`src/rtl/lsu_pkg.sv`:
```
// Shared types and constants for the load/store unit: FSM states, access
// size encodings and the request legality check.
package lsu_pkg;

  typedef enum logic [1:0] {
    IDLE   = 2'd0,
    ACCESS = 2'd1,
    WRITE  = 2'd2,
    RESP   = 2'd3
  } state_t;

  localparam logic [1:0] SIZE_B = 2'b00;
  localparam logic [1:0] SIZE_H = 2'b01;
  localparam logic [1:0] SIZE_W = 2'b10;

  localparam int WORD_BYTES = 4;
  localparam int LANE_W     = $clog2(WORD_BYTES);

  // Misaligned half/word accesses and the reserved size code are rejected.
  function automatic logic req_bad(input logic [1:0] size, input logic [LANE_W-1:0] lane);
    case (size)
      SIZE_B:  return 1'b0;
      SIZE_H:  return lane[0];
      SIZE_W:  return lane != '0;
      default: return 1'b1;
    endcase
  endfunction

endpackage

```
`src/rtl/lsu_lane_align.sv`:
```
// Little-endian lane handling: load extraction with sign/zero extension and
// read-modify-write merge of a byte or half into the old memory word.
module lsu_lane_align
  import lsu_pkg::*;
(
  input  logic [1:0]        size,
  input  logic              is_unsigned,
  input  logic [LANE_W-1:0] lane,
  input  logic [31:0]       rd_word,
  input  logic [31:0]       old_word,
  input  logic [31:0]       wdata,
  output logic [31:0]       load_data,
  output logic [31:0]       store_word
);

  logic [4:0]  shamt;
  logic [31:0] shifted;
  logic [31:0] lane_mask;
  logic [31:0] lane_data;

  always_comb begin
    shamt      = {lane, 3'b000};
    shifted    = rd_word >> shamt;
    load_data  = shifted;
    lane_mask  = '0;
    lane_data  = '0;
    store_word = wdata;
    case (size)
      SIZE_B: begin
        load_data  = is_unsigned ? {24'h0, shifted[7:0]} : {{24{shifted[7]}}, shifted[7:0]};
        lane_mask  = 32'h0000_00FF << shamt;
        lane_data  = {24'h0, wdata[7:0]} << shamt;
        store_word = (old_word & ~lane_mask) | lane_data;
      end
      SIZE_H: begin
        load_data  = is_unsigned ? {16'h0, shifted[15:0]} : {{16{shifted[15]}}, shifted[15:0]};
        lane_mask  = 32'h0000_FFFF << shamt;
        lane_data  = {16'h0, wdata[15:0]} << shamt;
        store_word = (old_word & ~lane_mask) | lane_data;
      end
      default: ;
    endcase
  end

endmodule

```
`src/rtl/load_store_unit.sv`:
```
// Single-outstanding load/store unit for a word-indexed, async-read,
// sync-write data memory; sub-word stores use a read-modify-write cycle.
module load_store_unit
  import lsu_pkg::*;
#(
  parameter int DATA_WIDTH = 32
) (
  input  logic                  clk,
  input  logic                  rst,
  input  logic                  req_valid,
  output logic                  req_ready,
  input  logic                  req_we,
  input  logic [1:0]            req_size,
  input  logic                  req_unsigned,
  input  logic [DATA_WIDTH-1:0] req_addr,
  input  logic [DATA_WIDTH-1:0] req_wdata,
  output logic                  rsp_valid,
  output logic [DATA_WIDTH-1:0] rsp_rdata,
  output logic                  rsp_err,
  output logic [DATA_WIDTH-1:0] mem_addr,
  output logic                  mem_we,
  output logic [DATA_WIDTH-1:0] mem_wd,
  input  logic [DATA_WIDTH-1:0] mem_rd
);

  state_t          state, state_next;
  logic            we_q;
  logic [1:0]      size_q;
  logic            unsigned_q;
  logic [31:0]     addr_q;
  logic [31:0]     wdata_q;
  logic [31:0]     old_word_q;
  logic [31:0]     load_data;
  logic [31:0]     store_word;
  logic            accept;
  logic            bad;
  logic            sub_word_store;

  assign req_ready      = (state == IDLE);
  assign accept         = req_valid && req_ready;
  assign bad            = req_bad(req_size, req_addr[LANE_W-1:0]);
  assign sub_word_store = we_q && (size_q != SIZE_W);

  lsu_lane_align u_align (
    .size        (size_q),
    .is_unsigned (unsigned_q),
    .lane        (addr_q[LANE_W-1:0]),
    .rd_word     (mem_rd),
    .old_word    (old_word_q),
    .wdata       (wdata_q),
    .load_data   (load_data),
    .store_word  (store_word)
  );

  always_comb begin
    state_next = state;
    case (state)
      IDLE:    if (accept) state_next = bad ? RESP : ACCESS;
      ACCESS:  state_next = sub_word_store ? WRITE : RESP;
      WRITE:   state_next = RESP;
      RESP:    state_next = IDLE;
      default: state_next = IDLE;
    endcase
  end

  // Memory port: address is held for the whole access, write strobe is
  // killed combinationally by reset so an in-flight merge never lands.
  always_comb begin
    mem_addr = (state == IDLE) ? '0 : {2'b00, addr_q[31:2]};
    mem_we   = 1'b0;
    mem_wd   = '0;
    if (state == ACCESS && we_q && !sub_word_store) begin
      mem_we = 1'b1;
      mem_wd = wdata_q;
    end else if (state == WRITE) begin
      mem_we = 1'b1;
      mem_wd = store_word;
    end
    if (rst) mem_we = 1'b0;
  end

  always_ff @(posedge clk) begin
    if (rst) begin
      state      <= IDLE;
      we_q       <= 1'b0;
      size_q     <= SIZE_B;
      unsigned_q <= 1'b0;
      addr_q     <= '0;
      wdata_q    <= '0;
      old_word_q <= '0;
      rsp_valid  <= 1'b0;
      rsp_rdata  <= '0;
      rsp_err    <= 1'b0;
    end else begin
      state     <= state_next;
      rsp_valid <= (state_next == RESP);
      case (state)
        IDLE: if (accept) begin
          we_q       <= req_we;
          size_q     <= req_size;
          unsigned_q <= req_unsigned;
          addr_q     <= req_addr;
          wdata_q    <= req_wdata;
          rsp_err    <= bad;
          rsp_rdata  <= '0;
        end
        ACCESS: begin
          if (!we_q) rsp_rdata <= load_data;
          else if (sub_word_store) old_word_q <= mem_rd;
        end
        default: ;
      endcase
    end
  end

endmodule
```
`config.mk`:
```
export PLATFORM = asap7
export DESIGN_NAME = load_store_unit
export DESIGN_NICKNAME = d
export VERILOG_FILES = /design/src/rtl/lsu_pkg.sv /design/src/rtl/lsu_lane_align.sv /design/src/rtl/load_store_unit.sv
export SDC_FILE = /design/constraint.sdc
export NUM_CORES = 1
export LEC_CHECK = 0
export BUFFER_PORTS_ARGS = -buffer_cell BUFx2_ASAP7_75t_R
export CAP_MARGIN = 10
export CORE_UTILIZATION = 45
export CORNER = BC
export DETAILED_ROUTE_END_ITERATION = 8
export GPL_TIMING_DRIVEN = 1
export HOLD_SLACK_MARGIN = 12.0
export PLACE_DENSITY = 0.81
export SLEW_MARGIN = 10
export SYNTH_ARGS = -nofsm -noshare
export SYNTH_HDL_FRONTEND = slang
export SYNTH_SLANG_ARGS = --single-unit
```
`constraint.sdc`:
```
# times in ps, capacitances in fF
create_clock -name clk -period 310 [get_ports clk]
set_clock_uncertainty 5 [all_clocks]
set_input_delay 93 -clock clk [delete_from_list [all_inputs] [get_ports clk]]
set_output_delay 93 -clock clk [all_outputs]
set_load 2 [all_outputs]
```
## Word level (Yosys, flattened, before mapping)

Cells that the tools add are included.

- Mux-type cells: 18
- Reduce and logical (&&, ||, !) cells: 13
- Equal/unequal tests: 10
- Bitwise operators: 6
- Shift operators: 5

Operator list:

| operator | number |
|---|---|
| 2-to-1 mux 32 bit | 6 |
| case mux 32 bit (2 select lines) | 3 |
| bitwise AND 32 bit | 2 |
| NOT 32 bit | 2 |
| bitwise OR 32 bit | 2 |
| left shift 16 x 5 -> 32 bit | 1 |
| left shift 16 x 5 -> 32 bit, first input constant | 1 |
| left shift 8 x 5 -> 32 bit | 1 |
| left shift 8 x 5 -> 32 bit, first input constant | 1 |
| right shift 32 x 5 -> 32 bit | 1 |
| 2-to-1 mux 30 bit | 1 |
| equality test 2 bit, second input constant | 4 |
| case mux 2 bit (4 select lines) | 1 |
| equality test 2 x 1 -> 1 bit, second input constant | 3 |
| zero test 2 bit | 3 |
| AND reduction 3 bit | 2 |
| logical AND 1 bit | 4 |
| 2-to-1 mux 1 bit | 4 |
| 2-to-1 mux 2 bit | 2 |
| != test 2 bit, second input constant | 2 |
| nonzero test 2 bit | 2 |
| case mux 1 bit (3 select lines) | 1 |
| != test 2 x 1 -> 1 bit, second input constant | 1 |
| AND reduction 2 bit | 1 |
| zero test 1 bit | 1 |

- Input port bits: 103
- Word-level logic and storage cells: 62
- Register bits after elaboration: 136
- Output and inout bits: 100

## Depth between registers and ports, before layout

Gate-level depths: netlist (run 1).

- Word-level depth: 7
- Mapped depth: 8
- Mapped depth without buffers: 5

## Modules after synthesis

Synthesis (run 1) repeated with hierarchy kept, for this count alone.

- Cells, all modules: 937
- Area, all modules: 112.776 um^2

Modules (own cells, without submodules):

| module | cells an instance | sequential area each (um^2) | times used | area each (um^2) |
|---|---|---|---|---|
| load_store_unit | 628 | 39.658 | 1 | 82.567 |
| lsu_lane_align | 309 | 0.000 | 1 | 30.210 |

## Least setup slack after synthesis (run 1)

No wires, ideal clock.

- Path type: reg-to-output
- Start: register addr_q[1]
- End: output mem_wd[19]
- Arrival: 177.5 ps
- Path buffers: 2
- Required time: 212.0 ps
- Stages on the path, launching flop included: 8
- Setup slack: 34.5 ps
- Cells stage by stage: DFFHQNx1 -> BUFx6f -> BUFx12f -> XOR2x2 -> NOR2x1 -> AO221x1 -> AND2x2 -> AO221x2

- Cells in the longest elaborated chain, start to end: 7
- Elaborated cells on any way between the ends: 13
- Those cells by class: shift (4); mux (3); bitwise (6)

Ends and longest elaborated chain:

| item | line | RTL |
|---|---|---|
| from (decl) | load_store_unit.sv:30 | `logic [31:0] addr_q;` |
| from (signal assigned) | load_store_unit.sv:102 | `addr_q <= req_addr;` |
| left shift 16 x 5 -> 32 bit or left shift 8 x 5 -> 32 bit (tied branches) | lsu_lane_align.sv:37, lsu_lane_align.sv:31 |  |
| NOT 32 bit (on tied branches) | lsu_lane_align.sv:39, lsu_lane_align.sv:33 |  |
| bitwise AND 32 bit (on tied branches) | lsu_lane_align.sv:39, lsu_lane_align.sv:33 |  |
| bitwise OR 32 bit (on tied branches) | lsu_lane_align.sv:39, lsu_lane_align.sv:33 |  |
| case mux 32 bit (2 select lines) (*) | lsu_lane_align.sv:28 | `case (size)` |
| 2-to-1 mux 32 bit (*) | load_store_unit.sv:75 | `end else if (state == WRITE) begin` |
| 2-to-1 mux 32 bit (*) | load_store_unit.sv:72 | `if (state == ACCESS && we_q && !sub_word_store) begin` |
| to (decl) | load_store_unit.sv:22 | `output logic [DATA_WIDTH-1:0] mem_wd,` |

Every way passes the cells marked *; elsewhere a longest branch is shown, timed or not.

## Final worst setup path (run 1)

- Start: register addr_q[0]
- End: output mem_wd[6]

The elaborated chain is that of the path after synthesis.

==> out/metrics.yaml, run 1 <==
outcome:
  status: "complete, but fails checks"
  violations: "setup timing"
drt:
  top_layer: "M5"
  routed_wirelength_mm: 2.989
  dr_wl_m4_um: 418
  drt_iter0_drc: 431
  drc_errors: 0
  via_count: 9305
  viasPerCell: 7.633
  drt-wirelength-per-cell_um: 2.452
  wl_m2_mm: 1.054
  dr_wl_m3_mm: 1.372
  drt_pass1_iterations: 4
  ant_nets: 0
power_and_ir_drop:
  power_frac_comb: 0.309
  p_switching_uw: 698.9
  peakVddDrop_v: 0.005502
  power_mw: 2.240
  leakage_nw: 90.82
  swShare: 0.3119
  power_density_nw_per_um2: 16660
  internal-power_mw: 1.541
  pwr-share-clk: 0.324
  power_frac_seq: 0.368
sta:
  finalMaxSlewViolations: 0
  setup_viol: 33
  max_slew.worst_pin.slew_ps: 113.1
  fin_setup_tns_ps: -974.3
  rsz0062_at_grt: "true"
  fin_worst_hold_slack_ps: 40.92
  setup_slack_ps: -34.69
  post-route-min-period_ps: 344.7
  hold_viol_final: 0
  fmax_ghz: 2.901
  relSlewSlack: 0.6465
  fin_crit_sh: 1.112
critical_path:
  reg2regPathDepth: 6
  r2r_setup_slack_ps: 53
  arrival_ps: 247
  worstPathRequired_ps: 212
  endpoint: "mem_wd[6]"
  start_kind: "flop"
  r2r-end: "rsp_rdata[27]$_SDFFE_PP0P_"
  cp-startpoint: "addr_q[0]$_SDFFE_PP0P_"
  rr_startpoint: "addr_q[0]$_SDFFE_PP0P_"
  crit_type: "reg -> out"
  endpoint_kind: "output pin"
  critical_path.max_fanout: 33
clock_network:
  clk_latency_ps: 62
  h-tree-depth: 4
  clock_sinks: 136
  cts-buffers-inserted: 17
  tritoncts: "done"
  cts_buffer_depth: 2
  cts.clk_slew.worst_paths_ps: 13
  clockRootBuffer: "BUFx4"
global_routing:
  grt_pass1_vias: 8278
  track_usage: 0.1107
  grt_pass1_wl_mm: 4.318
  overflow: 0
  grt_max_degree: 75
die:
  core_um2: 240.2
  ios: 203
  die_w_um: 17.64
  die_h_um: 17.64
  start_util: 0.4584
  die_area_um2: 311.2
  rows: 57
final_layout:
  final_core_util: 0.5598
  final_layout_size_suffix_gt1_frac: 0.5059
  num-fill-cells: 1203
  n_antenna_cell: 0
  fin_nets: 1196
  area_growth_pct: 22.11
synth:
  ys.warnings.count: 1
  synth.top_cell.area_share: 0.3602
  synth_top_cell_by_area: "DFFHQNx1"
  synthDistinctLibCells: 33
  synthCells: 900
  synth.avg_cell_area_um2: 0.1223
  yosysMostFrequentCell: "OA211x2"
  ys_top_cells_by_area: "DFFHQNx1 36%, OA211x2 16%, NAND2x1 9.0%"
  synth_flop_cell: "DFFHQNx1"
  async_reset_ff_frac: 0
  seq_area_frac_synth: 0.3602
  netlist_area_um2: 110.1
  synth_top_cells_by_count: "152 x OA211x2, 136 x DFFHQNx1, 113 x NAND2x1"
  ys_seq_elements: 136
placement:
  portBuffers: 200
  routabilityCongestion: 0.5587
  post-place-ws_ps: 17.61
  dp_hpwl_mm: 2.130
flow_run:
  cap_violations: 0
worst_hold_path:
  hold_path_class: "reg -> reg"
-- timing repair --
action | in CTS | in global routing
pin swaps | 9 | 10
gates cloned | 5 | 3
setup endpoints to repair | 59 | 33
setup buffers | 13 | 5
hold buffers | 0 | 0
gates resized for setup | 34 | 42
-- metrics by stage --
stage | instances | instance area (µm²)
global placement | 1162 | 124.3
finish | 1219 | 134.5
floorplan | 901 | 110.2
detailed placement | 1162 | 124.3
global route | 1219 | 134.5
CTS | 1211 | 132.5
-- how the worst min path moves through the flow --
stage	depth (start not counted)	end	slack (ps)	from
after floorplan	2	rsp_rdata[0]$_SDFFE_PP0P_	42	rsp_rdata[0]$_SDFFE_PP0P_
after global placement	2	rsp_rdata[10]$_SDFFE_PP0P_	40	rsp_rdata[10]$_SDFFE_PP0P_
after detailed placement	2	rsp_rdata[11]$_SDFFE_PP0P_	40	rsp_rdata[11]$_SDFFE_PP0P_
after CTS	2	rsp_rdata[11]$_SDFFE_PP0P_	41	rsp_rdata[11]$_SDFFE_PP0P_
after global routing	2	addr_q[21]$_SDFFE_PP0P_	41	req_addr[21]
final	2	rsp_rdata[15]$_SDFFE_PP0P_	41	rsp_rdata[15]$_SDFFE_PP0P_
-- power by group through the flow --
stage / Combinational, mW / Sequential [mW] / Clock, mW
finish: 0.692 / 0.824 / 0.725
global route: 0.717 / 0.826 / 0.747
CTS: 0.668 / 0.823 / 0.729
detailed placement: 0.630 / 0.844 / 0
global placement: 0.627 / 0.844 / 0
floorplan: 0.524 / 0.831 / 0
-- worst max-delay path: stages, from the launching register on --
cell and delay (ps):
DFFHQNx2 54, BUFx3 20, BUFx12f 16, AO21x1 22, BUFx6f 18, NAND2x1 6, OA211x2 27, BUFx2 17
-- layout by cell type, fill, tap and decap left out, drive strengths merged, types with 2 or more instances in the layout --
| cell | n |
|---|---|
| OA21 | 28 |
| DFFHQN | 136 |
| TIELO | 2 |
| AO21 | 72 |
| OR2 | 35 |
| AO32 | 3 |
| BUF | 269 |
| OR3 | 17 |
| AO22 | 8 |
| OA211 | 152 |
| NAND2 | 115 |
| AO221 | 32 |
| AND3 | 4 |
| OAI21 | 9 |
| INV | 117 |
| AOI211 | 9 |
| AND2 | 37 |
| NOR2 | 55 |
-- area by class of cell --
class,instances,area [µm²],area share
Tie cell,2,0.08748,0.0006506
Clock buffer,20,4.316,0.03210
Clock inverter,11,1.050,0.007807
Tap cell,114,3.324,0.02472
Timing Repair inverter,1,0.05832,0.0004337
Sequential cell,136,39.72,0.2954
Timing Repair Buffer,249,20.73,0.1542
Multi-Input combinational cell,581,60.42,0.4494
Inverter,105,4.753,0.03535
-- cell families (layout without fill, tap and decap cells) --
logic type | Yosys count | in the layout | synth area share
AO/OA/AOI/OAI | 314 | 314 | 0.3249
AND/OR/NAND/NOR | 262 | 266 | 0.2109
buffers and inverters | 186 | 386 | 0.1021
flip-flops | 136 | 136 | 0.3602
other | 1 | 2 | 0.0003972
XOR/XNOR | 1 | 1 | 0.001457
-- metal layers --
layer | global-route usage | vias up
M5 | 0.03057 | 0
M3 | 0.2124 | 834
M2 | 0.2616 | 4823
M1 | - | 3494
M4 | 0.03821 | 154
M6 | 0 | 0
M7 | 0 | -
-- state kept, by name, summed over array words and instances, names as in the netlist --
signal and flops:
addr_q 32, old_word_q 32, rsp_err 1, rsp_rdata 32, rsp_valid 1, size_q 2
state 2, unsigned_q 1, wdata_q 32, we_q 1
Power figures use the tool's default switching activity.
==> run 2: changes to the inputs <==
CORE_UTILIZATION = 30   (was 45)
PLACE_DENSITY = 0.62   (was 0.81)
clock period = 439 ps   (was 310 ps; I/O delays follow)
==> out/metrics.yaml, run 2 (synthesis results as in run 1) <==
outcome:
  status: "finished, final reports clean"
drt:
  drc_errors: 0  # unchanged
  dr_wl_m3_mm: 1.440  # +5.0%
  viasPerCell: 7.474  # -2.1%
  wl_m2_mm: 1.312  # +24%
  drt-wirelength-per-cell_um: 2.649  # +8.0%
  drt_iter0_drc: 310  # -28%
  ant_nets: 0  # unchanged
  dr_wl_m4_um: 325  # -22%
  via_count: 8976  # -3.5%
  routed_wirelength_mm: 3.181  # +6.4%
  drt_pass1_iterations: 5  # +1
placement:
  portBuffers: 200  # unchanged
  dp_hpwl_mm: 2.365  # +11%
  routabilityCongestion: 0.5709  # +2.2%
  place_area_um2: 123.4  # -0.75%
global_routing:
  track_usage: 0.08491  # -0.02582
  grt_pass1_wl_mm: 4.717  # +9.2%
  grt_max_degree: 121  # +61%
  grt_pass1_vias: 8205  # -0.88%
  overflow: 0  # unchanged
critical_path:
  critical_path.max_fanout: 24  # -27%
  endpoint: "mem_wd[8]"
  crit_family: "compound AO/OA/AOI/OAI gates"
  arrival_ps: 291  # +45 ps
  endpoint_kind: "output pin"
  rr_startpoint: "state[1]$_SDFF_PP0_"
  worstPathRequired_ps: 302  # +90 ps
  cp.depth: 5  # -2
  slowest_delay_ps: 57  # +3 ps
  r2r-end: "rsp_rdata[24]$_SDFFE_PP0P_"
  crit_buf_inv: 2  # -2
  crit_type: "reg -> out"
  r2r_setup_slack_ps: 169  # +116 ps
  crit_chain: "INVx1 > AND4x1 > OA211x2 > AO221x1 > BUFx2"
  cp-startpoint: "state[1]$_SDFF_PP0_"
  start_kind: "flop"
  reg2regPathDepth: 5  # -1
  cp_slowest_cell: "AND4x1"
clock_network:
  cts_buffer_depth: 2  # unchanged
  clock_sinks: 136  # unchanged
  clockRootBuffer: "BUFx4"
  h-tree-depth: 4  # unchanged
  cts.clk_slew.worst_paths_ps: 12  # about the same
  postCtsSetupRepairBufs: 0  # -13
  cts_hold_buffers: 0  # unchanged
  cts-buffers-inserted: 17  # unchanged
  clk_latency_ps: 63  # about the same
  tritoncts: "done"
sta:
  relSlewSlack: 0.3066  # -0.3400
  post-route-min-period_ps: 428.0
  fin_worst_hold_slack_ps: 39.86  # -1.057 ps
  rsz0062_at_grt: "false"
  fmax_ghz: 2.336
  finalMaxSlewViolations: 0  # unchanged
  hold_viol_final: 0  # unchanged
  fin_crit_sh: 0.9751
  max_slew.worst_pin.slew_ps: 221.9  # +108.8 ps
  setup_viol: 0  # -100%
  fin_setup_tns_ps: 0  # +974.3 ps
worst_hold_path:
  hold_path_class: "reg -> reg"
power_and_ir_drop:
  power_density_nw_per_um2: 11840  # -29%
  pwr-share-clk: 0.323  # about the same
  internal-power_mw: 1.051  # -32%
  peakVddDrop_v: 0.003839  # -30%
  swShare: 0.3098  # -0.002102
  p_switching_uw: 471.6  # -33%
  power_frac_seq: 0.384  # +0.016
  leakage_nw: 81.89  # -9.8%
  power_frac_comb: 0.294  # -0.015
  power_mw: 1.522  # -32%
final_layout:
  final_common_cell: "BUFx2"
  final_core_util: 0.3559  # -0.2039
  fin_area_um2: 128.6  # -4.4%
  n_antenna_cell: 0  # unchanged
  area_growth_pct: 16.78
  final_cell_mix: "201 x BUFx2, 152 x OA211x2, 135 x DFFHQNx1"
  final_layout_size_suffix_gt1_frac: 0.4788  # -0.02709
  fin_nets: 1152  # -3.7%
die:
  rows: 70  # +23%
  die_w_um: 21.16  # +20%
  core_um2: 361.3  # +50%
  ios: 203  # unchanged
  start_util: 0.3048  # -0.1537
  die_h_um: 21.16  # +20%
  die_area_um2: 447.6  # +44%
flow_run:
  cap_violations: 0  # unchanged
run 2: power by group through the flow:
stage / Clock, mW / Sequential, mW / Combinational [mW]
after floorplan: 0 / 0.587 / 0.370
after global placement: 0 / 0.598 / 0.444
after detailed placement: 0 / 0.598 / 0.445
after CTS: 0.498 / 0.584 / 0.446
after global routing: 0.513 / 0.586 / 0.468
final: 0.491 / 0.584 / 0.447
run 2: worst min-delay path: cells and delay by family (launching register included):
kind | cells | cell delay [ps]
DFF | 1 | 35
AOI/OAI and AO/OA | 1 | 14
buffers and inverters | 1 | 7
run 2: per-stage QoR:
step | worst slack, ps | instances
finish | 10.95 | 1201
global route | 0.6593 | 1201
CTS | 7.641 | 1201
detailed placement | 76.94 | 1170
global placement | 79.15 | 1170
floorplan | 100.9 | 901
run 2: metal layers:
layer | GRT usage | part of all wire
M7 | 0 | 0
M6 | 0 | 0
M5 | 0.02338 | 0.032
M4 | 0.03339 | 0.10
M3 | 0.1565 | 0.45
M2 | 0.2031 | 0.41
run 2: worst min-delay path by stage:
| stage | from | depth (start not counted) | to | slack, ps |
|---|---|---|---|---|
| floorplan | rsp_rdata[0]$_SDFFE_PP0P_ | 2 | rsp_rdata[0]$_SDFFE_PP0P_ | 42 |
| global placement | rsp_rdata[15]$_SDFFE_PP0P_ | 2 | rsp_rdata[15]$_SDFFE_PP0P_ | 40 |
| detailed placement | rsp_rdata[15]$_SDFFE_PP0P_ | 2 | rsp_rdata[15]$_SDFFE_PP0P_ | 40 |
| CTS | rsp_rdata[15]$_SDFFE_PP0P_ | 2 | rsp_rdata[15]$_SDFFE_PP0P_ | 40 |
| global route | rsp_rdata[15]$_SDFFE_PP0P_ | 2 | rsp_rdata[15]$_SDFFE_PP0P_ | 42 |
| finish | rsp_rdata[15]$_SDFFE_PP0P_ | 2 | rsp_rdata[15]$_SDFFE_PP0P_ | 40 |
run 2: final cells by class:
type	count	area, µm²
Fill cell	1796	232.7
Multi-Input combinational cell	577	59.31
Sequential cell	136	39.67
Timing Repair Buffer	210	15.63
Inverter	105	4.695
Clock buffer	22	4.345
Tap cell	140	4.082
Clock inverter	9	0.7582
Tie cell	2	0.08748
run 2: what timing repair did:
action	in CTS	in global routing
endpoints found under the setup margin	0	7
hold endpoints to repair	0	0
gates resized for setup	0	2
